The PDK used here is IHP SG13G2 with a modified .lib file: the timing, capacitance and power values were changed, while the .lef, .gds and wire RC files are unchanged. All results below are for the modified .lib, and differ from what the original PDK gives.

`config.mk`:
```
export PLATFORM = ihp-sg13g2
export DESIGN_NAME = s_aes_decryptor
export DESIGN_NICKNAME = d
export VERILOG_FILES = /design/src/rtl/s_aes_pkg.sv /design/src/rtl/s_aes_decryptor_inv_mix_columns.sv /design/src/rtl/s_aes_decryptor.sv
export SDC_FILE = /design/constraint.sdc
export NUM_CORES = 1
export LEC_CHECK = 0
export BUFFER_PORTS_ARGS = -buffer_cell sg13g2_buf_4
export CORE_UTILIZATION = 65
export CTS_CLUSTER_SIZE = 8
export DETAILED_ROUTE_END_ITERATION = 8
export GPL_ROUTABILITY_DRIVEN = 0
export LIB_FILES = /design/modified/sg13g2_stdcell_typ_1p20V_25C.lib
export MAX_ROUTING_LAYER = Metal4
export PLACE_DENSITY = 0.85
export SETUP_SLACK_MARGIN = 0.3
export SYNTH_ARGS = -nofsm -noshare
export SYNTH_HDL_FRONTEND = slang
export SYNTH_SLANG_ARGS = --single-unit
```
`constraint.sdc`:
```
create_clock -name clk -period 13.57 [get_ports clk]
set_input_delay 1.357 -clock clk [delete_from_list [all_inputs] [get_ports clk]]
set_output_delay 1.357 -clock clk [all_outputs]
set_load 0.01 [all_outputs]
```
`src/rtl/s_aes_pkg.sv`:
```
// Shared S-AES definitions: FSM state encoding, round constants and GF(2^4) / S-box helpers.
package s_aes_pkg;

  typedef enum logic [2:0] {IDLE, KEY, RND2, RND1, FIN, DONE} state_t;

  localparam logic [7:0] RCON1   = 8'h80;
  localparam logic [7:0] RCON2   = 8'h30;
  localparam logic [4:0] GF_POLY = 5'b10011;

  function automatic logic [3:0] gf_mul2(input logic [3:0] a);
    logic [4:0] t;
    t = {a, 1'b0};
    if (t[4]) t = t ^ GF_POLY;
    return t[3:0];
  endfunction

  function automatic logic [3:0] gf_mul9(input logic [3:0] a);
    return gf_mul2(gf_mul2(gf_mul2(a))) ^ a;
  endfunction

  function automatic logic [3:0] sbox(input logic [3:0] a);
    case (a)
      4'h0: return 4'h9;  4'h1: return 4'h4;  4'h2: return 4'hA;  4'h3: return 4'hB;
      4'h4: return 4'hD;  4'h5: return 4'h1;  4'h6: return 4'h8;  4'h7: return 4'h5;
      4'h8: return 4'h6;  4'h9: return 4'h2;  4'hA: return 4'h0;  4'hB: return 4'h3;
      4'hC: return 4'hC;  4'hD: return 4'hE;  4'hE: return 4'hF;  default: return 4'h7;
    endcase
  endfunction

  function automatic logic [3:0] inv_sbox(input logic [3:0] a);
    case (a)
      4'h0: return 4'hA;  4'h1: return 4'h5;  4'h2: return 4'h9;  4'h3: return 4'hB;
      4'h4: return 4'h1;  4'h5: return 4'h7;  4'h6: return 4'h8;  4'h7: return 4'hF;
      4'h8: return 4'h6;  4'h9: return 4'h0;  4'hA: return 4'h2;  4'hB: return 4'h3;
      4'hC: return 4'hC;  4'hD: return 4'h4;  4'hE: return 4'hD;  default: return 4'hE;
    endcase
  endfunction

  function automatic logic [7:0] rot_nib(input logic [7:0] b);
    return {b[3:0], b[7:4]};
  endfunction

endpackage

```
`src/rtl/s_aes_decryptor_inv_mix_columns.sv`:
```
// Combinational S-AES InvMixColumns: per column a' = 9a ^ 2b, b' = 2a ^ 9b over GF(2^4).
module inv_mix_columns
  import s_aes_pkg::*;
(
  input  logic [15:0] in_state,
  output logic [15:0] out_state
);

  for (genvar c = 0; c < 2; c++) begin : g_col
    logic [3:0] a, b;
    assign a = in_state[15-8*c -: 4];
    assign b = in_state[11-8*c -: 4];
    assign out_state[15-8*c -: 4] = gf_mul9(a) ^ gf_mul2(b);
    assign out_state[11-8*c -: 4] = gf_mul2(a) ^ gf_mul9(b);
  end

endmodule

```
`src/rtl/s_aes_decryptor.sv`:
```
// Iterative S-AES decryptor: key expansion, two inverse rounds and final whitening, one step per cycle.
module s_aes_decryptor
  import s_aes_pkg::*;
(
  input  logic        clk,
  input  logic        rst,
  input  logic        in_valid,
  output logic        in_ready,
  input  logic [15:0] cipher_in,
  input  logic [15:0] key_in,
  output logic        out_valid,
  input  logic        out_ready,
  output logic [15:0] plain_out,
  output logic        busy
);

  state_t      st;
  logic [15:0] s, key, k1, k2;

  function automatic logic [7:0] sub_nib8(input logic [7:0] b);
    return {sbox(b[7:4]), sbox(b[3:0])};
  endfunction

  function automatic logic [15:0] inv_sub16(input logic [15:0] x);
    return {inv_sbox(x[15:12]), inv_sbox(x[11:8]), inv_sbox(x[7:4]), inv_sbox(x[3:0])};
  endfunction

  // Swapping the bottom-row nibbles is its own inverse.
  function automatic logic [15:0] inv_shift(input logic [15:0] x);
    return {x[15:12], x[3:0], x[7:4], x[11:8]};
  endfunction

  logic [7:0]  w2, w3, w4, w5;
  assign w2 = key[15:8] ^ RCON1 ^ sub_nib8(rot_nib(key[7:0]));
  assign w3 = w2 ^ key[7:0];
  assign w4 = w2 ^ RCON2 ^ sub_nib8(rot_nib(w3));
  assign w5 = w4 ^ w3;

  logic [15:0] imc_in, imc_out, rnd2_nxt, rnd1_nxt;
  assign rnd2_nxt = inv_sub16(inv_shift(s ^ k2));
  assign imc_in   = s ^ k1;
  assign rnd1_nxt = inv_sub16(inv_shift(imc_out));

  inv_mix_columns u_imc (
    .in_state  (imc_in),
    .out_state (imc_out)
  );

  always_ff @(posedge clk or posedge rst) begin
    if (rst) begin
      st        <= IDLE;
      s         <= '0;
      key       <= '0;
      k1        <= '0;
      k2        <= '0;
      in_ready  <= 1'b1;
      out_valid <= 1'b0;
      busy      <= 1'b0;
      plain_out <= '0;
    end else begin
      case (st)
        IDLE: if (in_valid) begin
          s        <= cipher_in;
          key      <= key_in;
          in_ready <= 1'b0;
          busy     <= 1'b1;
          st       <= KEY;
        end
        KEY: begin
          k1 <= {w2, w3};
          k2 <= {w4, w5};
          st <= RND2;
        end
        RND2: begin
          s  <= rnd2_nxt;
          st <= RND1;
        end
        RND1: begin
          s  <= rnd1_nxt;
          st <= FIN;
        end
        FIN: begin
          s         <= s ^ key;
          plain_out <= s ^ key;
          out_valid <= 1'b1;
          st        <= DONE;
        end
        DONE: if (out_ready) begin
          out_valid <= 1'b0;
          plain_out <= '0;
          in_ready  <= 1'b1;
          busy      <= 1'b0;
          st        <= IDLE;
        end
        default: st <= IDLE;
      endcase
    end
  end

endmodule

```
`ihp-sg13g2_excerpts/config.mk`:
```
# Excerpt of ihp-sg13g2/config.mk
# The design's config.mk overrides what is set with ?=.
export DONT_USE_CELLS += \
sg13g2_lgcp_1 \
sg13g2_sighold \
sg13g2_slgcp_1 \
sg13g2_dfrbp_2
export IO_PLACER_V ?= Metal2
export IO_PLACER_H ?= Metal3
export CORE_MARGIN ?= 17.5
export PLACE_DENSITY ?= 0.65
export MIN_ROUTING_LAYER    ?= Metal2
export MAX_ROUTING_LAYER    ?= Metal5
```
`ihp-sg13g2_excerpts/tech.lef`:
```
# Excerpt of ihp-sg13g2/lef/sg13g2_tech.lef
LAYER Metal1
  TYPE ROUTING ;
  DIRECTION HORIZONTAL ;
  PITCH 0.42 ;
  WIDTH 0.16 ;
END Metal1
LAYER Metal2
  TYPE ROUTING ;
  DIRECTION VERTICAL ;
  PITCH 0.48 ;
  WIDTH 0.20 ;
END Metal2
LAYER Metal3
  TYPE ROUTING ;
  DIRECTION HORIZONTAL ;
  PITCH 0.42 ;
  WIDTH 0.20 ;
END Metal3
LAYER Metal4
  TYPE ROUTING ;
  DIRECTION VERTICAL ;
  PITCH 0.48 ;
  WIDTH 0.20 ;
END Metal4
LAYER Metal5
  TYPE ROUTING ;
  DIRECTION HORIZONTAL ;
  PITCH 0.42 ;
  WIDTH 0.20 ;
END Metal5
# Excerpt of ihp-sg13g2/lef/sg13g2_stdcell.lef
SITE CoreSite
  CLASS CORE ;
  SIZE 0.48 BY 3.78 ;
END CoreSite
```
`ihp-sg13g2_excerpts/setRC.tcl`:
```
# Excerpt of ihp-sg13g2/setRC.tcl
# kohm/um and pF/um, for estimates until the routed wires are extracted.
set_layer_rc -layer Metal2 -resistance 2.53519E-03 -capacitance 1.69121E-04
set_layer_rc -layer Metal3 -resistance 1.54329E-03 -capacitance 1.82832E-04
set_layer_rc -layer Metal4 -resistance 6.31424E-04 -capacitance 1.66454E-04
set_layer_rc -layer Metal5 -resistance 6.84051E-04 -capacitance 8.57431E-05
set_wire_rc -signal -resistance 2.07259E-03 -capacitance 1.73072E-04
set_wire_rc -clock -resistance 2.48603E-03 -capacitance 1.44812E-04
```
`ihp-sg13g2_excerpts/modified/cells.lib`:
```
/* modified .lib (not the original values) */
/* Excerpt of the modified library that the flow read. It holds, for a selection of cell families,
   the type with the most total area after synthesis of run 1. It also covers part of the worst
   setup path after synthesis of run 1. Delay tables are given for some arcs of that path, cut to
   the rows and columns near its slews and loads. Where several tables fit an arc's edges, the
   slowest sets its delay; tables that set no delay on this path are left out. Further tables are
   examples, with their first few index points only. Everything else is left out. */
/* /design/modified/sg13g2_stdcell_typ_1p20V_25C.lib (modified) */
library (sg13g2_stdcell_typ_1p20V_25C) {
  delay_model : table_lookup;
  capacitive_load_unit (1,pf);
  leakage_power_unit : "1pW";
  time_unit : "1ns";
  voltage_unit : "1V";
  nom_voltage : 1.2;
  power_lut_template (POWER_7x7ds1) {
    variable_1 : input_transition_time;
    variable_2 : total_output_net_capacitance;
  }
  lu_table_template (TIMING_DELAY_7x7ds1) {
    variable_1 : input_net_transition;
    variable_2 : total_output_net_capacitance;
  }
  power_lut_template (passive_POWER_7x1ds1) {
    variable_1 : input_transition_time;
  }
  cell (sg13g2_a22oi_1) {
    area : 10.8486;
    cell_leakage_power : 83.319;
    pin (Y) {
      direction : "output";
      function : "!((A1*A2)+(B1*B2))";
      timing () {
        related_pin : "A1";
        timing_sense : negative_unate;
        timing_type : combinational;
        cell_rise (TIMING_DELAY_7x7ds1) {
          index_1 ("0.0186, 0.0966");
          index_2 ("0.001, 0.0234");
          values ( \
            "0.0789499, 0.270903", \
            "0.119761, 0.31953" \
          );
        }
      }
    }
    pin (A1) {
      direction : "input";
      capacitance : 0.00307257;
      rise_capacitance : 0.00304976;
      fall_capacitance : 0.00309538;
    }
    pin (A2) {
      direction : "input";
      capacitance : 0.00306473;
      rise_capacitance : 0.00311559;
      fall_capacitance : 0.00301389;
    }
    pin (B1) {
      direction : "input";
      capacitance : 0.00300749;
      rise_capacitance : 0.0031433;
      fall_capacitance : 0.00287169;
    }
    pin (B2) {
      direction : "input";
      capacitance : 0.00298524;
      rise_capacitance : 0.003048;
      fall_capacitance : 0.00292248;
    }
  }
  cell (sg13g2_and2_1) {
    area : 9.072;
    cell_leakage_power : 68.805;
    pin (X) {
      direction : "output";
      function : "(A*B)";
      timing () {
        related_pin : "A";
        timing_sense : positive_unate;
        timing_type : combinational;
        cell_rise (TIMING_DELAY_7x7ds1) {
          index_1 ("0.0186, 0.0966, 0.174");
          index_2 ("0.001, 0.0234");
          values ( \
            "0.078894, 0.160748", \
            "0.1172, 0.200212", \
            "0.142337, 0.226332" \
          );
        }
      }
    }
    pin (A) {
      direction : "input";
      capacitance : 0.00333075;
      rise_capacitance : 0.00333312;
      fall_capacitance : 0.00332837;
    }
    pin (B) {
      direction : "input";
      capacitance : 0.00332232;
      rise_capacitance : 0.00339224;
      fall_capacitance : 0.00325239;
    }
  }
  cell (sg13g2_buf_1) {
    area : 7.2576;
    pin (X) {
      direction : "output";
      function : "A";
      timing () {
        related_pin : "A";
        timing_sense : positive_unate;
        timing_type : combinational;
        cell_rise (TIMING_DELAY_7x7ds1) {
          index_1 ("0.0186, 0.0966, 0.174");
          index_2 ("0.0234, 0.039, 0.0648");
          values ( \
            "0.191423, 0.263759, 0.38316", \
            "0.247718, 0.320172, 0.439385", \
            "0.283493, 0.355809, 0.475223" \
          );
        }
      }
    }
    pin (A) {
      direction : "input";
      capacitance : 0.00228602;
      rise_capacitance : 0.00231566;
      fall_capacitance : 0.00225639;
    }
  }
  cell (sg13g2_buf_2) {
    area : 9.072;
    pin (X) {
      direction : "output";
      function : "A";
      timing () {
        related_pin : "A";
        timing_sense : positive_unate;
        timing_type : combinational;
        cell_rise (TIMING_DELAY_7x7ds1) {
          index_1 ("0.174, 0.3294");
          index_2 ("0.0468, 0.078");
          values ( \
            "0.316112, 0.388794", \
            "0.38133, 0.452828" \
          );
        }
      }
    }
    pin (A) {
      direction : "input";
      capacitance : 0.00264545;
      rise_capacitance : 0.00268963;
      fall_capacitance : 0.00260128;
    }
  }
  cell (sg13g2_buf_8) {
    area : 23.5872;
    cell_leakage_power : 644.202;
    pin (X) {
      direction : "output";
      function : "A";
    }
    pin (A) {
      direction : "input";
      capacitance : 0.00865144;
      rise_capacitance : 0.00879594;
      fall_capacitance : 0.00850695;
    }
  }
  cell (sg13g2_dfrbpq_1) {
    area : 48.9888;
    cell_leakage_power : 336.941;
    pin (Q) {
      direction : "output";
      function : "IQ";
      timing () {
        related_pin : "CLK";
        timing_sense : non_unate;
        timing_type : rising_edge;
        cell_rise (TIMING_DELAY_7x7ds1) {
          index_1 ("0.0186, 0.0966");
          index_2 ("0.001, 0.0234, 0.039");
          values ( \
            "0.284488, 0.403232, 0.482067", \
            "0.352867, 0.472658, 0.551704" \
          );
        }
      }
    }
    pin (CLK) {
      direction : "input";
      capacitance : 0.00335131;
      rise_capacitance : 0.00359291;
      fall_capacitance : 0.00306944;
      internal_power () {
        rise_power (passive_POWER_7x1ds1) {
          index_1 ("0.0186, 0.0966, 0.174");
          values ( \
            "0.0101631, 0.00980766, 0.00983195" \
          );
        }
      }
    }
    pin (D) {
      direction : "input";
      capacitance : 0.00171774;
      rise_capacitance : 0.00170553;
      fall_capacitance : 0.00172996;
    }
    pin (RESET_B) {
      direction : "input";
      capacitance : 0.00615486;
      rise_capacitance : 0.00616687;
      fall_capacitance : 0.00614484;
    }
    ff (IQ,IQN) {
      clear : "RESET_B'";
      clocked_on : "CLK";
      next_state : "D";
    }
  }
  cell (sg13g2_inv_1) {
    area : 5.4432;
    cell_leakage_power : 49.7725;
    pin (Y) {
      direction : "output";
      function : "!(A)";
      timing () {
        related_pin : "A";
        timing_sense : negative_unate;
        timing_type : combinational;
        cell_rise (TIMING_DELAY_7x7ds1) {
          index_1 ("0.0186, 0.0966, 0.174");
          index_2 ("0.001, 0.0234");
          values ( \
            "0.0361939, 0.149419", \
            "0.0701068, 0.224187", \
            "0.0870484, 0.283413" \
          );
        }
      }
    }
    pin (A) {
      direction : "input";
      capacitance : 0.00295347;
      rise_capacitance : 0.00300678;
      fall_capacitance : 0.00290018;
    }
  }
  cell (sg13g2_mux2_1) {
    area : 18.144;
    cell_leakage_power : 162.584;
    pin (X) {
      direction : "output";
      function : "(!S*A0)+(S*A1)";
      timing () {
        related_pin : "S";
        timing_sense : negative_unate;
        timing_type : combinational;
        when : "(A0 * !A1)";
        cell_fall (TIMING_DELAY_7x7ds1) {
          index_1 ("0.174, 0.3294, 0.6408");
          index_2 ("0.001, 0.0234, 0.039");
          values ( \
            "0.274438, 0.367997, 0.419682", \
            "0.31777, 0.411463, 0.463007", \
            "0.381152, 0.474879, 0.526557" \
          );
        }
      }
    }
    pin (A0) {
      direction : "input";
      capacitance : 0.00336447;
      rise_capacitance : 0.00341584;
      fall_capacitance : 0.00331308;
    }
    pin (A1) {
      direction : "input";
      capacitance : 0.00349038;
      rise_capacitance : 0.00354155;
      fall_capacitance : 0.00343921;
    }
    pin (S) {
      direction : "input";
      capacitance : 0.00611088;
      rise_capacitance : 0.00616687;
      fall_capacitance : 0.00605488;
    }
  }
  cell (sg13g2_nand2_1) {
    area : 7.2576;
    cell_leakage_power : 43.8726;
    pin (Y) {
      direction : "output";
      function : "!(A*B)";
    }
    pin (A) {
      direction : "input";
      capacitance : 0.00337654;
      rise_capacitance : 0.00342534;
      fall_capacitance : 0.00332774;
    }
    pin (B) {
      direction : "input";
      capacitance : 0.0034844;
      rise_capacitance : 0.00362236;
      fall_capacitance : 0.00334643;
    }
  }
  cell (sg13g2_nand3_1) {
    area : 9.072;
    pin (Y) {
      direction : "output";
      function : "!(A*B*C)";
      timing () {
        related_pin : "B";
        timing_sense : negative_unate;
        timing_type : combinational;
        cell_rise (TIMING_DELAY_7x7ds1) {
          index_1 ("0.0186, 0.0966");
          index_2 ("0.001, 0.0234");
          values ( \
            "0.0348539, 0.109852", \
            "0.0673155, 0.160979" \
          );
        }
      }
    }
    pin (A) {
      direction : "input";
      capacitance : 0.00336933;
      rise_capacitance : 0.00341142;
      fall_capacitance : 0.00332725;
    }
    pin (B) {
      direction : "input";
      capacitance : 0.0035211;
      rise_capacitance : 0.00364444;
      fall_capacitance : 0.00339776;
    }
    pin (C) {
      direction : "input";
      capacitance : 0.00348563;
      rise_capacitance : 0.00362729;
      fall_capacitance : 0.00334397;
    }
  }
  cell (sg13g2_nor2_1) {
    area : 7.2576;
    cell_leakage_power : 43.1202;
    pin (Y) {
      direction : "output";
      function : "!(A+B)";
      timing () {
        related_pin : "A";
        timing_sense : negative_unate;
        timing_type : combinational;
        cell_rise (TIMING_DELAY_7x7ds1) {
          index_1 ("0.0186, 0.0966");
          index_2 ("0.001, 0.0234, 0.039");
          values ( \
            "0.0436258, 0.179834, 0.273204", \
            "0.068235, 0.212202, 0.305886" \
          );
        }
      }
    }
    pin (A) {
      direction : "input";
      capacitance : 0.00431777;
      rise_capacitance : 0.0042773;
      fall_capacitance : 0.00435824;
    }
    pin (B) {
      direction : "input";
      capacitance : 0.00414507;
      rise_capacitance : 0.00424973;
      fall_capacitance : 0.00404038;
    }
  }
  cell (sg13g2_o21ai_1) {
    area : 9.072;
    cell_leakage_power : 102.578;
    pin (Y) {
      direction : "output";
      function : "!((A1+A2)*B1)";
      timing () {
        related_pin : "A1";
        timing_sense : negative_unate;
        timing_type : combinational;
        cell_rise (TIMING_DELAY_7x7ds1) {
          index_1 ("0.0186, 0.0966, 0.174");
          index_2 ("0.001, 0.0234, 0.039");
          values ( \
            "0.0842203, 0.28177, 0.41704", \
            "0.120139, 0.3226, 0.458227", \
            "0.143494, 0.357544, 0.493667" \
          );
        }
      }
      internal_power () {
        related_pin : "B1";
        rise_power (POWER_7x7ds1) {
          index_1 ("0.0186, 0.0966, 0.174");
          index_2 ("0.001, 0.0234");
          values ( \
            "0.00141543, 0.00184466", \
            "0.00128725, 0.0016474", \
            "0.00141118, 0.0015265" \
          );
        }
      }
    }
    pin (A1) {
      direction : "input";
      capacitance : 0.00421444;
      rise_capacitance : 0.00433023;
      fall_capacitance : 0.00409865;
    }
    pin (A2) {
      direction : "input";
      capacitance : 0.00417575;
      rise_capacitance : 0.00440942;
      fall_capacitance : 0.00394207;
    }
    pin (B1) {
      direction : "input";
      capacitance : 0.00401204;
      rise_capacitance : 0.00412453;
      fall_capacitance : 0.00389955;
    }
  }
  cell (sg13g2_or3_1) {
    area : 12.7008;
    cell_leakage_power : 80.4692;
    pin (X) {
      direction : "output";
      function : "(A+B+C)";
      timing () {
        related_pin : "A";
        timing_sense : positive_unate;
        timing_type : combinational;
        cell_rise (TIMING_DELAY_7x7ds1) {
          index_1 ("0.0186, 0.0966");
          index_2 ("0.001, 0.0234");
          values ( \
            "0.105227, 0.215481", \
            "0.17187, 0.282768" \
          );
        }
      }
    }
    pin (A) {
      direction : "input";
      capacitance : 0.00334656;
      rise_capacitance : 0.0033602;
      fall_capacitance : 0.00333292;
    }
    pin (B) {
      direction : "input";
      capacitance : 0.00326064;
      rise_capacitance : 0.00330805;
      fall_capacitance : 0.00321324;
    }
    pin (C) {
      direction : "input";
      capacitance : 0.00309997;
      rise_capacitance : 0.00322421;
      fall_capacitance : 0.00297575;
    }
  }
  cell (sg13g2_xnor2_1) {
    area : 14.5152;
    cell_leakage_power : 105.174;
    pin (Y) {
      direction : "output";
      function : "!(A^B)";
      timing () {
        related_pin : "A";
        timing_sense : non_unate;
        timing_type : combinational;
        cell_rise (TIMING_DELAY_7x7ds1) {
          index_1 ("0.0186, 0.0966, 0.174");
          index_2 ("0.001, 0.0234, 0.039");
          values ( \
            "0.0614676, 0.210649, 0.312272", \
            "0.0925897, 0.246999, 0.349033", \
            "0.111923, 0.278395, 0.381311" \
          );
        }
      }
      internal_power () {
        related_pin : "B";
        rise_power (POWER_7x7ds1) {
          index_1 ("0.0186, 0.0966");
          index_2 ("0.001, 0.0234");
          values ( \
            "0.00493189, 0.00491139", \
            "0.00472283, 0.00482057" \
          );
        }
      }
    }
    pin (A) {
      direction : "input";
      capacitance : 0.00787051;
      rise_capacitance : 0.00791697;
      fall_capacitance : 0.00782404;
    }
    pin (B) {
      direction : "input";
      capacitance : 0.00712363;
      rise_capacitance : 0.00715345;
      fall_capacitance : 0.00709381;
    }
  }
}
```
Results with the modified .lib:
Yosys cells after proc, flatten, opt, wreduce, memory -nomap -nowiden. Memories as Yosys holds them, arrays and structs flattened. Index checks and enable logic that the tools add are counted.

Equality and inequality tests: 7. Mux-type cells: 26. Bitwise logic cells: 29. Reduce and logical (&&, ||, !) cells: 9.

Operator list (number): case mux 16 bit (4 select lines) (1); XOR 16 bit (3); two-way mux 16 bit (2); case mux 16 bit (2 select lines) (1); XOR 4 bit (8); XOR 8 bit (4); inverter 2 bit (13); two-way mux 2 bit (12); case mux 3 bit (6 select lines) (1); AND reduction 2 bit (4); equality test 3 x 2 -> 1 bit (second input constant) (2); equality test 3 bit (second input constant) (2); two-way mux 3 bit (2); case mux 1 bit (2 select lines) (3); two-way mux 1 bit (4); inequality test 2 bit (second input constant) (2); nonzero test 2 bit (2); nonzero test 4 bit (1); equality test 3 x 1 -> 1 bit (second input constant) (1); logical NOT 3 bit (1); AND reduction 3 bit (1); inverter 1 bit (1).

Memories: 12. Memory bits (read-only): 768. Output and inout bits: 19. Register bits after elaboration: 86. Logic and storage cells: 92.

Memory list: (no name shown) (depth 16, width 4, rd ports 1, clocked after memory_dff 0, wr ports 0, line s_aes_pkg.sv:31) `case (a)`; (no name shown) (depth 16, width 4, rd ports 1, clocked after memory_dff 0, wr ports 0, line s_aes_pkg.sv:31); (no name shown) (depth 16, width 4, rd ports 1, clocked after memory_dff 0, wr ports 0, line s_aes_pkg.sv:31); (no name shown) (depth 16, width 4, rd ports 1, clocked after memory_dff 0, wr ports 0, line s_aes_pkg.sv:31); (no name shown) (depth 16, width 4, rd ports 1, clocked after memory_dff 0, wr ports 0, line s_aes_pkg.sv:31); (no name shown) (depth 16, width 4, rd ports 1, clocked after memory_dff 0, wr ports 0, line s_aes_pkg.sv:31); +6 memories.

Depth between registers and ports, before layout. Gate-level depths: netlist of run 1. An unclocked memory read counts as a cell.

Depth after elaboration: 11. Mapped depth: 11. Gate-level depth less buffers: 8.

Modules after synthesis. A second synthesis of run 1 with hierarchy kept.

Cells, all modules: 703. Area total of the unflattened synthesis: 10635.4 µm².

Modules (own cells, without submodules): s_aes_decryptor (area each 10403.1 µm², times used 1, sequential area each 4213.0 µm², cells an instance 687); inv_mix_columns (area each 232.2 µm², times used 1, sequential area each 0.0 µm², cells an instance 16).

Worst setup path after synthesis of run 1. OpenSTA, ideal clock, no wires.

Kind: input to register. Start: in in_valid. End: reg key[9]. Buffers on the path: 2. Path slack: 10.967 ns. Setup time: 0.236 ns. Arrival: 2.368 ns. Cell stages on the path: 4. Cells stage by stage: nand3_1 -> buf_1 -> buf_2 -> mux2_1.

Longest elaborated chain between the ends: 1.

RTL lines: start: declaration (line s_aes_decryptor.sv:7) `input logic in_valid,`; AND reduction 2 bit (no source line); end signal: assignment (line s_aes_decryptor.sv:64) `key <= key_in;`; end: declaration (line s_aes_decryptor.sv:18) `logic [15:0] s, key, k1, k2;`.

Every way passes these cells. A chain may end at the register's enable or synchronous reset.

Final worst setup path of run 1.
Start: reg st[2]. End: reg s[3].

Longest elaborated chain between the ends: 3. Elaborated cells between the ends (all ways): 8. Those cells by class: eq/ne (4); mux (1); reduce/logical (3).

RTL lines: start: declaration (line s_aes_decryptor.sv:17) `state_t st;`; start signal: assignment (line s_aes_decryptor.sv:51) `st <= IDLE;`; start signal: assignment (line s_aes_decryptor.sv:67) `st <= KEY;`; start signal: assignment (line s_aes_decryptor.sv:72) `st <= RND2;`; equality test 3 bit, or another cell as far along (line s_aes_decryptor.sv:61) `case (st)`; nonzero test 4 bit (no source line) / inequality test 2 bit (equally long branches); AND reduction 2 bit (no source line); end signal: assignment (line s_aes_decryptor.sv:63) `s <= cipher_in;`; end signal: assignment (line s_aes_decryptor.sv:75) `s <= rnd2_nxt;`; end signal: assignment (line s_aes_decryptor.sv:79) `s <= rnd1_nxt;`; end: declaration (line s_aes_decryptor.sv:18).

Several ways; a longest one is shown, not always the timed one.

Cells and area after synthesis of run 1, for the excerpt's cell types.
Cells by type: dfrbpq_1 (number 86, area 4213.0 µm²); xnor2_1 (number 79, area 1146.7 µm²); o21ai_1 (number 92, area 834.6 µm²); nand2_1 (number 80, area 580.6 µm²); mux2_1 (number 29, area 526.2 µm²); a22oi_1 (number 40, area 433.9 µm²); buf_8 (number 17, area 401.0 µm²); nor2_1 (number 34, area 246.8 µm²); buf_1 (number 28, area 203.2 µm²); inv_1 (number 35, area 190.5 µm²); nand3_1 (number 16, area 145.2 µm²); buf_2 (number 10, area 90.7 µm²); and2_1 (number 8, area 72.6 µm²); or3_1 (number 3, area 38.1 µm²); types not in the excerpt (18) (number 168, area 1985.0 µm²); total (number 725, area 11108.1 µm²).

Worst setup path after synthesis of run 1, arc by arc. OpenSTA, ideal clock, no wires.

Kind: input to register. Input arrival: 1.3570 ns.

Arcs: nand3_1 (pins B->Y, edges fall->rise, input slew 0.0000 ns, fanout 1, load capacitance 0.0023 pF, cell delay 0.0313 ns); buf_1 (pins A->X, edges rise->rise, input slew 0.0529 ns, fanout 7, load capacitance 0.0397 pF, cell delay 0.2918 ns); buf_2 (pins A->X, edges rise->rise, input slew 0.2813 ns, fanout 10, load capacitance 0.0617 pF, cell delay 0.3954 ns); mux2_1 (pins S->X, edges rise->fall, input slew 0.2265 ns, fanout 1, load capacitance 0.0017 pF, cell delay 0.2921 ns).

Arrival: 2.3675 ns. Required time: 13.3341 ns. Path slack: 10.9665 ns.

Results with the modified .lib:
==> key figures, run 1 <==
Final layout
  – Register area: roughly 4200 um^2
  – Layout Area Growth over Synthesis: 7.86%
  – Non-Filler Instances: 793
  – Multi-input logic area: 5870 um^2
  – Nets: between 800 and 900
  – Ratio of cells with drive above 1 in the final layout: 0.115
  – FILL cells: ~750
  – N_diodes: 0

Synthesis
  – Post-synthesis cell type count: 32
  – Mean Syn Cell Area: 15.3 um^2
  – Largest family of logic cells by synthesized area: compound AO/OA/AOI/OAI gates
  – Post-Syn Instances: 725
  – Post-synthesis net count: 761
  – Compound-Gate Fraction of Synth Area: 0.183
  – Mux cell area share after synthesis: 0.0474
  – Area leader, netlist: dfrbpq_1
  – Post-Syn Area: 11100 um^2
  – Post-synthesis register bit count: 86
  – Post-synth top area share: 0.379
  – Top cells by area, synth: dfrbpq_1, xnor2_1, o21ai_1
  – Seq/Total Area, Yosys: 0.379
  – Yosys Warn Count: 1
  – XOR/XNOR share of the synthesized area: 0.146
  – Simple-gate portion of the synthesized area: 0.151

STA
  – Final Hold Vio Count: 0
  – Fin crit share: 0.258
  – Setup skew after layout: 0.00814 ns
  – Slew headroom: 0.791
  – Pins Over Slew Limit: 0
  – Crit path time final: 3.50 ns
  – Tightest Pin Transition: between 0.5 and 0.6 ns
  – Setup TNS: 0 ns
  – FMAX: 286 MHz
  – Setup violations, final: 0
  – Max-fanout violation count: 1
  – Unrepaired setup endpoints after global routing: false

Placement
  – Placed cells: 766
  – PortBufs: 54
  – DP HPWL: 18.3 mm

Routing
  – TritonRoute pass-1 iters: 5
  – Drt via density: 7.05
  – DRC Markers: 0
  – Post-DRT Antenna Nets: 0
  – Initial DRC count: slightly below 700
  – Wire length on Metal4: 1.81 mm
  – Drt wl/cell: 29.1 um
  – Routed WL: 23.1 mm
  – Wire length on Metal2: 11.5 mm
  – WL Metal3: 9.74 mm
  – Via count: 5588

CTS
  – Post-cts resize count: 0
  – Num Clock Sinks: 86
  – Root Driver: buf_4
  – CTS tree: built
  – H-tree levels: 4
  – Hold buffer count at cts: 0
  – Clock Latency Late Sink: approximately 0.63 ns
  – Clock transition at path regs: 0.07 ns
  – Clk buf depth: 2
  – Number of CTS-inserted buffers: 17
  – Setup bufs post-CTS: 0

Critical path
  – Data arrival, critical path: 3.87 ns
  – Setup crit end kind: flip-flop
  – Element type at the critical path start: flip-flop
  – CP Data Required Time: 13.94 ns
  – Max FO, Critical Path: 8
  – R2R depth: 9
  – Reg2reg start: st[2]
  – R2R setup slack: 10.07 ns
  – Worst R2R End: s[3]
  – Crit. Startpoint: st[2]
  – Crit Path Class: reg2reg

Floorplan
  – Tapcells: 0
  – # IOs: between 50 and 60
  – Core area: 16700 um^2
  – Initial core utilization: 0.665
  – Die footprint: 27500 um^2
  – Row count: 34
  – DIE HEIGHT: between 150 and 200 um
  – Die Width: about 170 um

GRT
  – First-pass GRT wire length: 36.6 mm
  – GR Metal4 Demand/Resource: 0.00690
  – Initial antenna violation count: 0
  – Largest net degree at the start of global routing: 17
  – Layer with the highest usage: Metal2
  – Metal2 Usage GRT: 0.309
  – Vias in the first global route: 5295
  – Gr usage total: 0.161
  – Total grt overflow: 0
  – GRT Metal3 Usage: 0.164

Status
  – Status: finished with violations
  – Failing checks: fanout limit

Min path
  – Hold path endpoint: plain_out[5]
  – WHS Path Cells: 2
  – Worst min path class: reg2reg
  – Hold wc startpoint: plain_out[5]

Flow run
  – Max_cap viols: 0
==> cell families after synthesis <==
| group | Yosys count |
|---|---|
| AO/OA/AOI/OAI | 198 |
| AND/OR/NAND/NOR | 198 |
| XOR/XNOR | 112 |
| buffers and inverters | 102 |
| flip-flops | 86 |
| multiplexers | 29 |
==> flip-flops by register name (all words and copies together) (netlist names) <==
register / count
st: 3
plain_out: 16
k1: 16
in_ready: 1
k2: 16
out_valid: 1
busy: 1
key: 16
s: 16
==> cell type report <==
class                      instances  share of cell area
multi-input combinational        537               0.490
sequential                        86               0.352
timing repair buffer             104              0.0957
clock buffer                      27              0.0448
inverter                          39              0.0183
==> worst max path at each step <==
stage	end	slack, ns	depth (start not counted)
after CTS	s[3]	10.19	9
after floorplan	busy	8.29	1
final	s[3]	10.07	9
after global placement	plain_out[15]	9.86	6
after global routing	s[3]	9.83	9
after detailed placement	plain_out[15]	9.72	6
==> metal layers <==
layer,share of wire,up-vias
Metal2,0.50,2591
Metal5,0,-
Metal3,0.42,317
Metal4,0.078,0
Metal1,-,2680
==> cell usage after synthesis <==
cell,number
nand3_1,16
mux2_1,29
nor4_1,10
nor2b_1,6
buf_8,17
or2_1,4
nand3b_1,3
dfrbpq_1,86
nand2b_1,16
nor3_1,6
or3_1,3
and2_1,8
buf_4,8
nor2_1,34
inv_1,35
a21oi_1,31
nand4_1,4
xnor2_1,79
nand2b_2,1
a21o_1,12
inv_2,4
a21oi_2,1
a22oi_1,40
and4_1,3
buf_2,10
buf_1,28
nor3_2,1
a221oi_1,22
nor2b_2,3
nand2_1,80
o21ai_1,92
xor2_1,33
==> critical path, stage by stage (launching register included) <==
cell	delay [ns]
dfrbpq_1	0.46
inv_1	0.32
buf_1	0.37
buf_1	0.37
a21oi_1	0.20
o21ai_1	0.42
buf_1	0.45
buf_1	0.40
nor4_1	0.13
a21oi_1	0.13
==> cells in the final DEF (no fill, tap or decap), drive strengths merged, types with 9 or more instances in the layout <==
cell type / instances
xor2: 33
o21ai: 92
a21oi: 32
nand2: 80
dfrbpq: 86
a21o: 12
a22oi: 40
nor2: 34
nand2b: 17
nand3: 16
mux2: 29
buf: 131
a221oi: 22
xnor2: 79
nor2b: 9
inv: 39
nor4: 10
==> through the flow <==
step                      setup slack (ns)  area [um^2]   util  hold WS, ns
after detailed placement              9.72        11400  0.685        0.500
final                                10.07        12000  0.717        0.534
after global routing                  9.83        12000  0.717        0.569
after CTS                            10.19        12000  0.717        0.537
after global placement                9.86        11400  0.685        0.487
after floorplan                       8.29        11100      -        0.493
Power of run 1 is not shown: default switching activity piles up to over one toggle a cycle in this logic, so the estimate is an artifact.
==> run 2: changes to the inputs <==
ABC_AREA = 1   (was not set)
CORE_UTILIZATION = 55   (was 65)
PLACE_DENSITY = 0.77   (was 0.85)
clock period = 2.9 ns   (was 13.57 ns; I/O delays follow)
Results with the modified .lib:
==> run 2 against run 1 <==
- the run still ends with fanout limit unresolved
- die area is 11% higher
- cell area is 5.2% higher
- critical path depth is 4 higher
- cell count is 14% higher
- synthesized cell count is 8.7% higher
- routed wire length hardly changed
- synthesized area is 3.7% lower
- sequential share of layout area is 1.6 points lower
- clock skew hardly changed
- critical endpoint is now k2[4]
- highest routed layer unchanged
==> key figures, run 2 <==
Status
  – Status: finished with violations (unchanged)
  – Failing checks: fanout limit (unchanged)

Synthesis
  – Area leader, netlist: dfrbpq_1 (unchanged)
  – Largest family of logic cells by synthesized area: simple AND/OR/NAND/NOR gates (was compound AO/OA/AOI/OAI gates)
  – Ys flop type: dfrbpq_1 (unchanged)
  – XOR/XNOR share of the synthesized area: 0.106 (was 0.146)
  – Post-synth top area share: 0.394 (was 0.379)
  – Post-synthesis register bit count: 86 (unchanged)
  – Post-synthesis net count: 824 (was 761)
  – Seq/Total Area, Yosys: 0.394 (was 0.379)
  – Mean Syn Cell Area: 13.6 um^2 (was 15.3 um^2)
  – Post-synthesis cell type count: 32 (unchanged)
  – Post-Syn Area: 10700 um^2 (was 11100 um^2)
  – Commonest cells in the netlist: nand2_1, inv_1, dfrbpq_1, nor2_1, nand3_1 (was o21ai_1, dfrbpq_1, nand2_1, xnor2_1, a22oi_1)
  – Yosys Warn Count: 1 (unchanged)
  – Top cells by area, synth: dfrbpq_1, nand2_1, xnor2_1 (was dfrbpq_1, xnor2_1, o21ai_1)
  – Mux cell area share after synthesis: 0.00678 (was 0.0474)
  – Simple-gate portion of the synthesized area: 0.246 (was 0.151)
  – Compound-Gate Fraction of Synth Area: 0.131 (was 0.183)
  – Post-Syn Instances: 788 (was 725)
  – Count leader, synth: nand2_1 (was o21ai_1)

CTS
  – H-tree levels: 4 (unchanged)
  – Clock transition at path regs: 0.06 ns (was 0.07 ns)
  – Num Clock Sinks: 86 (unchanged)
  – Clock Latency Late Sink: 0.54 ns (was 0.63 ns)
  – Number of CTS-inserted buffers: 17 (unchanged)
  – Root Driver: buf_8 (was buf_4)
  – Clk buf depth: 2 (unchanged)
  – CTS tree: built (unchanged)

Critical path
  – CP peak stage delay: 0.49 ns (was 0.46 ns)
  – Slowest CP cell: dfrbpq_2 (was dfrbpq_1)
  – CP Buf/Inv Count: 3 (was 5)
  – Most frequent cell on the critical path: nand3_1 (was buf_1)
  – Element type at the critical path start: flip-flop (unchanged)
  – Crit Path Class: reg2reg (unchanged)
  – Max FO, Critical Path: 6 (was 8)
  – Reg2reg start: key[7] (was st[2])
  – CP cell instances: buf_1 > nand2_1 > nand2_2 > o21ai_1 > xnor2_1 > xnor2_1 > buf_8 > inv_4 > nand2_2 > nand3_1 > nand3_1 > nand3_1 > nand2_1 (was inv_1 > buf_1 > buf_1 > a21oi_1 > o21ai_1 > buf_1 > buf_1 > nor4_1 > a21oi_1)
  – CP Data Required Time: 3.22 ns (was 13.94 ns)
  – Crit path max-delay family: simple AND/OR/NAND/NOR gates (was buffers and inverters)
  – Data arrival, critical path: 2.79 ns (was 3.87 ns)
  – Setup crit end kind: flip-flop (unchanged)
  – Crit. Startpoint: key[7] (was st[2])

Final layout
  – Commonest cells after routing, fill and taps aside: nand2_1, inv_1, dfrbpq_1 (was o21ai_1, dfrbpq_1, nand2_1)
  – Commonest non-fill, non-tap cell in the layout: nand2_1 (was o21ai_1)
  – Non-Filler Instances: 905 (was 793)
  – Layout Area Growth over Synthesis: 17.8% (was 7.86%)
  – Nets: 933 (was 821)
  – Ratio of cells with drive above 1 in the final layout: 0.164 (was 0.115)
  – N_diodes: 0 (unchanged)

GRT
  – Initial antenna violation count: 0 (unchanged)
  – First-pass GRT wire length: 35.8 mm (was 36.6 mm)
  – Total grt overflow: 0 (unchanged)
  – Gr usage total: 0.142 (was 0.161)
  – Vias in the first global route: 5525 (was 5295)
  – Largest net degree at the start of global routing: 17 (unchanged)

STA
  – FMAX: 404 MHz (was 286 MHz)
  – Pins Over Slew Limit: 0 (unchanged)
  – Setup violations, final: 0 (unchanged)
  – Fin crit share: 0.853 (was 0.258)
  – Setup TNS: 0 ns (unchanged)
  – Crit path time final: 2.47 ns (was 3.50 ns)
  – Hold slack: 0.0176 ns (was 0.534 ns)
  – Final Hold Vio Count: 0 (unchanged)
  – Setup skew after layout: 0.00782 ns (was 0.00814 ns)
  – Max-fanout violation count: 1 (unchanged)
  – Tightest Pin Transition: 0.553 ns (was 0.525 ns)
  – Slew headroom: 0.779 (was 0.791)
  – Unrepaired setup endpoints after global routing: true (was false)

Floorplan
  – Tapcells: 0 (unchanged)
  – # IOs: 55 (unchanged)
  – Row count: 36 (was 34)
  – Initial core utilization: 0.565 (was 0.665)
  – Die footprint: 30400 um^2 (was 27500 um^2)
  – DIE HEIGHT: 174 um (was 166 um)
  – Die Width: 174 um (was 166 um)
  – Core area: 18900 um^2 (was 16700 um^2)

Routing
  – DRC Markers: 0 (unchanged)
  – Via count: 5692 (was 5588)
  – Post-DRT Antenna Nets: 0 (unchanged)
  – Drt wl/cell: 25.5 um (was 29.1 um)
  – Initial DRC count: 554 (was 691)
  – Drt via density: 6.29 (was 7.05)
  – Routed WL: 23.1 mm (about the same)
  – TritonRoute pass-1 iters: 4 (was 5)

Min path
  – Worst min path class: in2reg (was reg2reg)
  – Hold wc startpoint: key_in[9] (was plain_out[5])

Placement
  – PortBufs: 54 (unchanged)
  – Placed cells: 857 (was 766)
  – DP HPWL: 18.2 mm (was 18.3 mm)

Flow run
  – Max_cap viols: 0 (unchanged)
-- run 2: what timing repair did --
item,in CTS,in global routing
setup buffers,3,13
hold endpoints to repair,3,2
pin swaps,2,15
gates resized for setup,6,34
hold buffers,3,2
setup endpoints to repair,14,31
-- run 2: area by class of cell --
class                      instances  area, um^2
multi-input combinational        551        5290
sequential                        86        4230
fill                             943        6340
inverter                         107         706
timing repair buffer             134        1490
clock buffer                      27         894
-- run 2: worst paths after layout --
kind,to,slack (ns),cells after the start
max,k2[4],0.43,13
max reg2reg,k2[4],0.43,13
min in group asynchronous,k1[8],0.23,2
max in group asynchronous,plain_out[10],1.57,4
min,key[9],0.02,3
min reg2reg,plain_out[10],0.54,2
-- run 2: cells by family (layout without fill, tap and decap cells) --
group,after synthesis,count (layout)
DFF,86,86
muxes,4,4
AOI/OAI and AO/OA,143,143
and+or+nand+nor,326,326
xor gates and xnor gates,78,78
buffers and inverters,151,268
-- run 2: worst min-delay path, cell delays in order --
cell and delay [ns]:
buf_4 0.09, nor2_1 0.06, a21oi_1 0.05
-- run 2: metrics by stage --
stage               utilization  setup slack [ns]  cell area (um^2)
global placement          0.600             0.265             11400
detailed placement        0.600             0.205             11400
finish                    0.666             0.427             12600
CTS                       0.652             0.306             12400
floorplan                     -             0.411             10700
global route              0.666             0.253             12600
-- run 2: metal layers --
| layer | global-route usage | wire length (um) | vias to the layer above |
|---|---|---|---|
| Metal1 | - | - | 2833 |
| Metal2 | 0.254 | 11200 | 2568 |
| Metal3 | 0.159 | 10100 | 291 |
| Metal4 | 0.00727 | 1850 | 0 |
| Metal5 | - | 0 | - |
Power of run 2 is left out for the same reason.
==> run 3: changes to the inputs <==
--- a/config.mk
+++ b/config.mk
@@ -6,7 +6,7 @@
 export NUM_CORES = 1
 export LEC_CHECK = 0
-export ABC_AREA = 1
 export BUFFER_PORTS_ARGS = -buffer_cell sg13g2_buf_4
-export CORE_UTILIZATION = 55
+export CORE_UTILIZATION = 56
+export CTS_BUF_LIST = sg13g2_buf_4
 export CTS_CLUSTER_SIZE = 8
 export DETAILED_ROUTE_END_ITERATION = 8
@@ -14,5 +14,5 @@
 export LIB_FILES = /design/modified/sg13g2_stdcell_typ_1p20V_25C.lib
 export MAX_ROUTING_LAYER = Metal4
-export PLACE_DENSITY = 0.77
+export PLACE_DENSITY = 0.78
 export SETUP_SLACK_MARGIN = 0.3
 export SYNTH_ARGS = -nofsm -noshare
==> constraint.sdc (replaced) <==
create_clock -name clk -period 2.9 [get_ports clk]
set_input_delay 0.29 -clock clk [delete_from_list [all_inputs] [get_ports clk]]
set_output_delay 0.29 -clock clk [all_outputs]
set_load 0.1 [all_outputs]
Results with the modified .lib:
==> run 3 against run 2 <==
- the run still ends with fanout limit unresolved
- cell count fell by 1.9%
- sequential cell count did not move
- routed wire length rose by 8.8%
- utilization rose by 0.98 points
- critical path depth fell by 2
- first-iteration DRC count rose by 13%
- largest cell class unchanged
- highest routed layer unchanged
==> key figures, run 3 (same netlist as run 1, synthesis figures left out) <==
Status
  – Status: finished with violations (unchanged)
  – Failing checks: fanout limit (unchanged)

Critical path
  – Element type at the critical path start: flip-flop (unchanged)
  – CP cell instances: buf_8 > buf_2 > and2_1 > a22oi_1 > a21o_1 > buf_1 > nand2_2 > o21ai_1 > a22oi_1 > xnor2_1 > o21ai_1 (was buf_1 > nand2_1 > nand2_2 > o21ai_1 > xnor2_1 > xnor2_1 > buf_8 > inv_4 > nand2_2 > nand3_1 > nand3_1 > nand3_1 > nand2_1)
  – Data arrival, critical path: 2.88 ns (was 2.79 ns)
  – Slowest CP cell: dfrbpq_2 (unchanged)
  – CP peak stage delay: 0.40 ns (was 0.49 ns)
  – Max FO, Critical Path: 8 (was 6)
  – CP Data Required Time: 3.21 ns (was 3.22 ns)
  – Setup crit end kind: flip-flop (unchanged)
  – Crit Path Class: reg2reg (unchanged)

Final layout
  – Layout Area Growth over Synthesis: 15.9% (was 17.8%)
  – Register area: 4230 um^2 (unchanged)
  – Nets: 916 (was 933)
  – Ratio of cells with drive above 1 in the final layout: 0.151 (was 0.164)
  – Commonest non-fill, non-tap cell in the layout: buf_1 (was nand2_1)
  – Commonest cells after routing, fill and taps aside: buf_1, o21ai_1, buf_4 (was nand2_1, inv_1, dfrbpq_1)
  – FILL cells: 873 (was 943)
  – N_diodes: 0 (unchanged)
  – Multi-input logic area: 5900 um^2 (was 5290 um^2)

STA
  – Crit path time final: 2.57 ns (was 2.47 ns)
  – Setup skew after layout: 0.0156 ns (was 0.00782 ns)
  – Final Hold Vio Count: 0 (unchanged)
  – Fin crit share: 0.886 (was 0.853)
  – Slew headroom: 0.790 (was 0.779)
  – Pins Over Slew Limit: 0 (unchanged)
  – Tightest Pin Transition: 0.528 ns (was 0.553 ns)
  – Max-fanout violation count: 1 (unchanged)
  – FMAX: 389 MHz (was 404 MHz)
  – Setup TNS: 0 ns (unchanged)
  – Unrepaired setup endpoints after global routing: true (unchanged)
  – Setup violations, final: 0 (unchanged)
  – Final setup margin: 0.330 ns (was 0.427 ns)

Placement
  – DP HPWL: 19.4 mm (was 18.2 mm)
  – PortBufs: 54 (unchanged)
  – Dpl ws: 0.244 ns (was 0.205 ns)

GRT
  – First-pass GRT wire length: 37.9 mm (was 35.8 mm)
  – Gr usage total: 0.150 (was 0.142)
  – Total grt overflow: 0 (unchanged)
  – Largest net degree at the start of global routing: 17 (unchanged)
  – Vias in the first global route: 5591 (was 5525)
  – Initial antenna violation count: 0 (unchanged)

CTS
  – Number of CTS-inserted buffers: 17 (unchanged)
  – CTS tree: built (unchanged)
  – Root Driver: buf_4 (was buf_8)
  – H-tree levels: 4 (unchanged)
  – Num Clock Sinks: 86 (unchanged)
  – Clk buf depth: 2 (unchanged)
  – Clock transition at path regs: 0.10 ns (was 0.06 ns)
  – Clock Latency Late Sink: 0.55 ns (was 0.54 ns)

Min path
  – Worst min path class: in2reg (unchanged)

Routing
  – DRC Markers: 0 (unchanged)
  – Drt via density: 6.76 (was 6.29)
  – Routed WL: 25.1 mm (was 23.1 mm)
  – Via count: 6007 (was 5692)
  – Initial DRC count: 626 (was 554)
  – Wire length on Metal4: 2.49 mm (was 1.85 mm)
  – Drt wl/cell: 28.3 um (was 25.5 um)
  – Top sig layer: Metal4 (unchanged)
  – Wire length on Metal2: 12.2 mm (was 11.2 mm)
  – TritonRoute pass-1 iters: 5 (was 4)
  – WL Metal3: 10.4 mm (was 10.1 mm)
  – Post-DRT Antenna Nets: 0 (unchanged)

Floorplan
  – Die footprint: 30900 um^2 (was 30400 um^2)
  – Initial core utilization: 0.582 (was 0.565)
  – Core area: 19100 um^2 (was 18900 um^2)
  – Row count: 36 (unchanged)
  – # IOs: 55 (unchanged)
  – DIE HEIGHT: 176 um (was 174 um)
  – Die Width: 176 um (was 174 um)
  – Tapcells: 0 (unchanged)

Flow run
  – Max_cap viols: 0 (unchanged)
[run 3: path summary, 6_finish.rpt]
| kind | slack (ns) | end | startpoint | cells past startpoint |
|---|---|---|---|---|
| max in group asynchronous | 1.59 | s[7] | rst | 4 |
| setup reg to reg | 0.33 | k2[0] | key[2] | 11 |
| setup / recovery | 0.33 | k2[0] | key[2] | 11 |
| hold reg to reg | 0.54 | plain_out[0] | plain_out[0] | 2 |
| hold / removal | 0.12 | st[0] | in_valid | 3 |
| min in group asynchronous | 0.31 | k1[3] | rst | 2 |
[run 3: metrics by stage]
stage	cell area, um^2	hold slack [ns]	cells	utilization
2_1_floorplan	11100	0.493	725	-
3_3_place_gp	11700	0.491	800	0.615
3_5_place_dp	11700	0.497	800	0.615
4_1_cts	12200	0.00343	836	0.642
5_1_grt	12900	0.0813	888	0.675
6_report	12900	0.121	888	0.675
[run 3: cell type report]
| cell class | instances | share of cell area |
|---|---|---|
| clock buffers | 27 | 0.0304 |
| flip-flops and latches | 86 | 0.328 |
| inverters | 39 | 0.0176 |
| repair buffers | 199 | 0.166 |
| multi-input cells | 537 | 0.458 |
[run 3: metal layers]
metal / track usage / vias to the layer above
Metal5: - / -
Metal4: 0.0124 / 0
Metal3: 0.159 / 366
Metal2: 0.275 / 2768
Metal1: - / 2873
[run 3: repair_timing]
action | CTS | global route
hold buffers | 2 | 14
hold endpoints to repair | 2 | 14
resized for setup | 12 | 28
endpoints found under the setup margin | 16 | 34
pin swaps | 8 | 38
setup buffers | 7 | 38
[run 3: worst max-delay path: cells and delay by family, from the launching register on]
family          cells  cell delay [ns]
compound gates      5             1.00
xor+xnor            1             0.16
buf+inv             3             0.51
flops               1             0.40
simple gates        2             0.26
Power of run 3 is left out for the same reason.
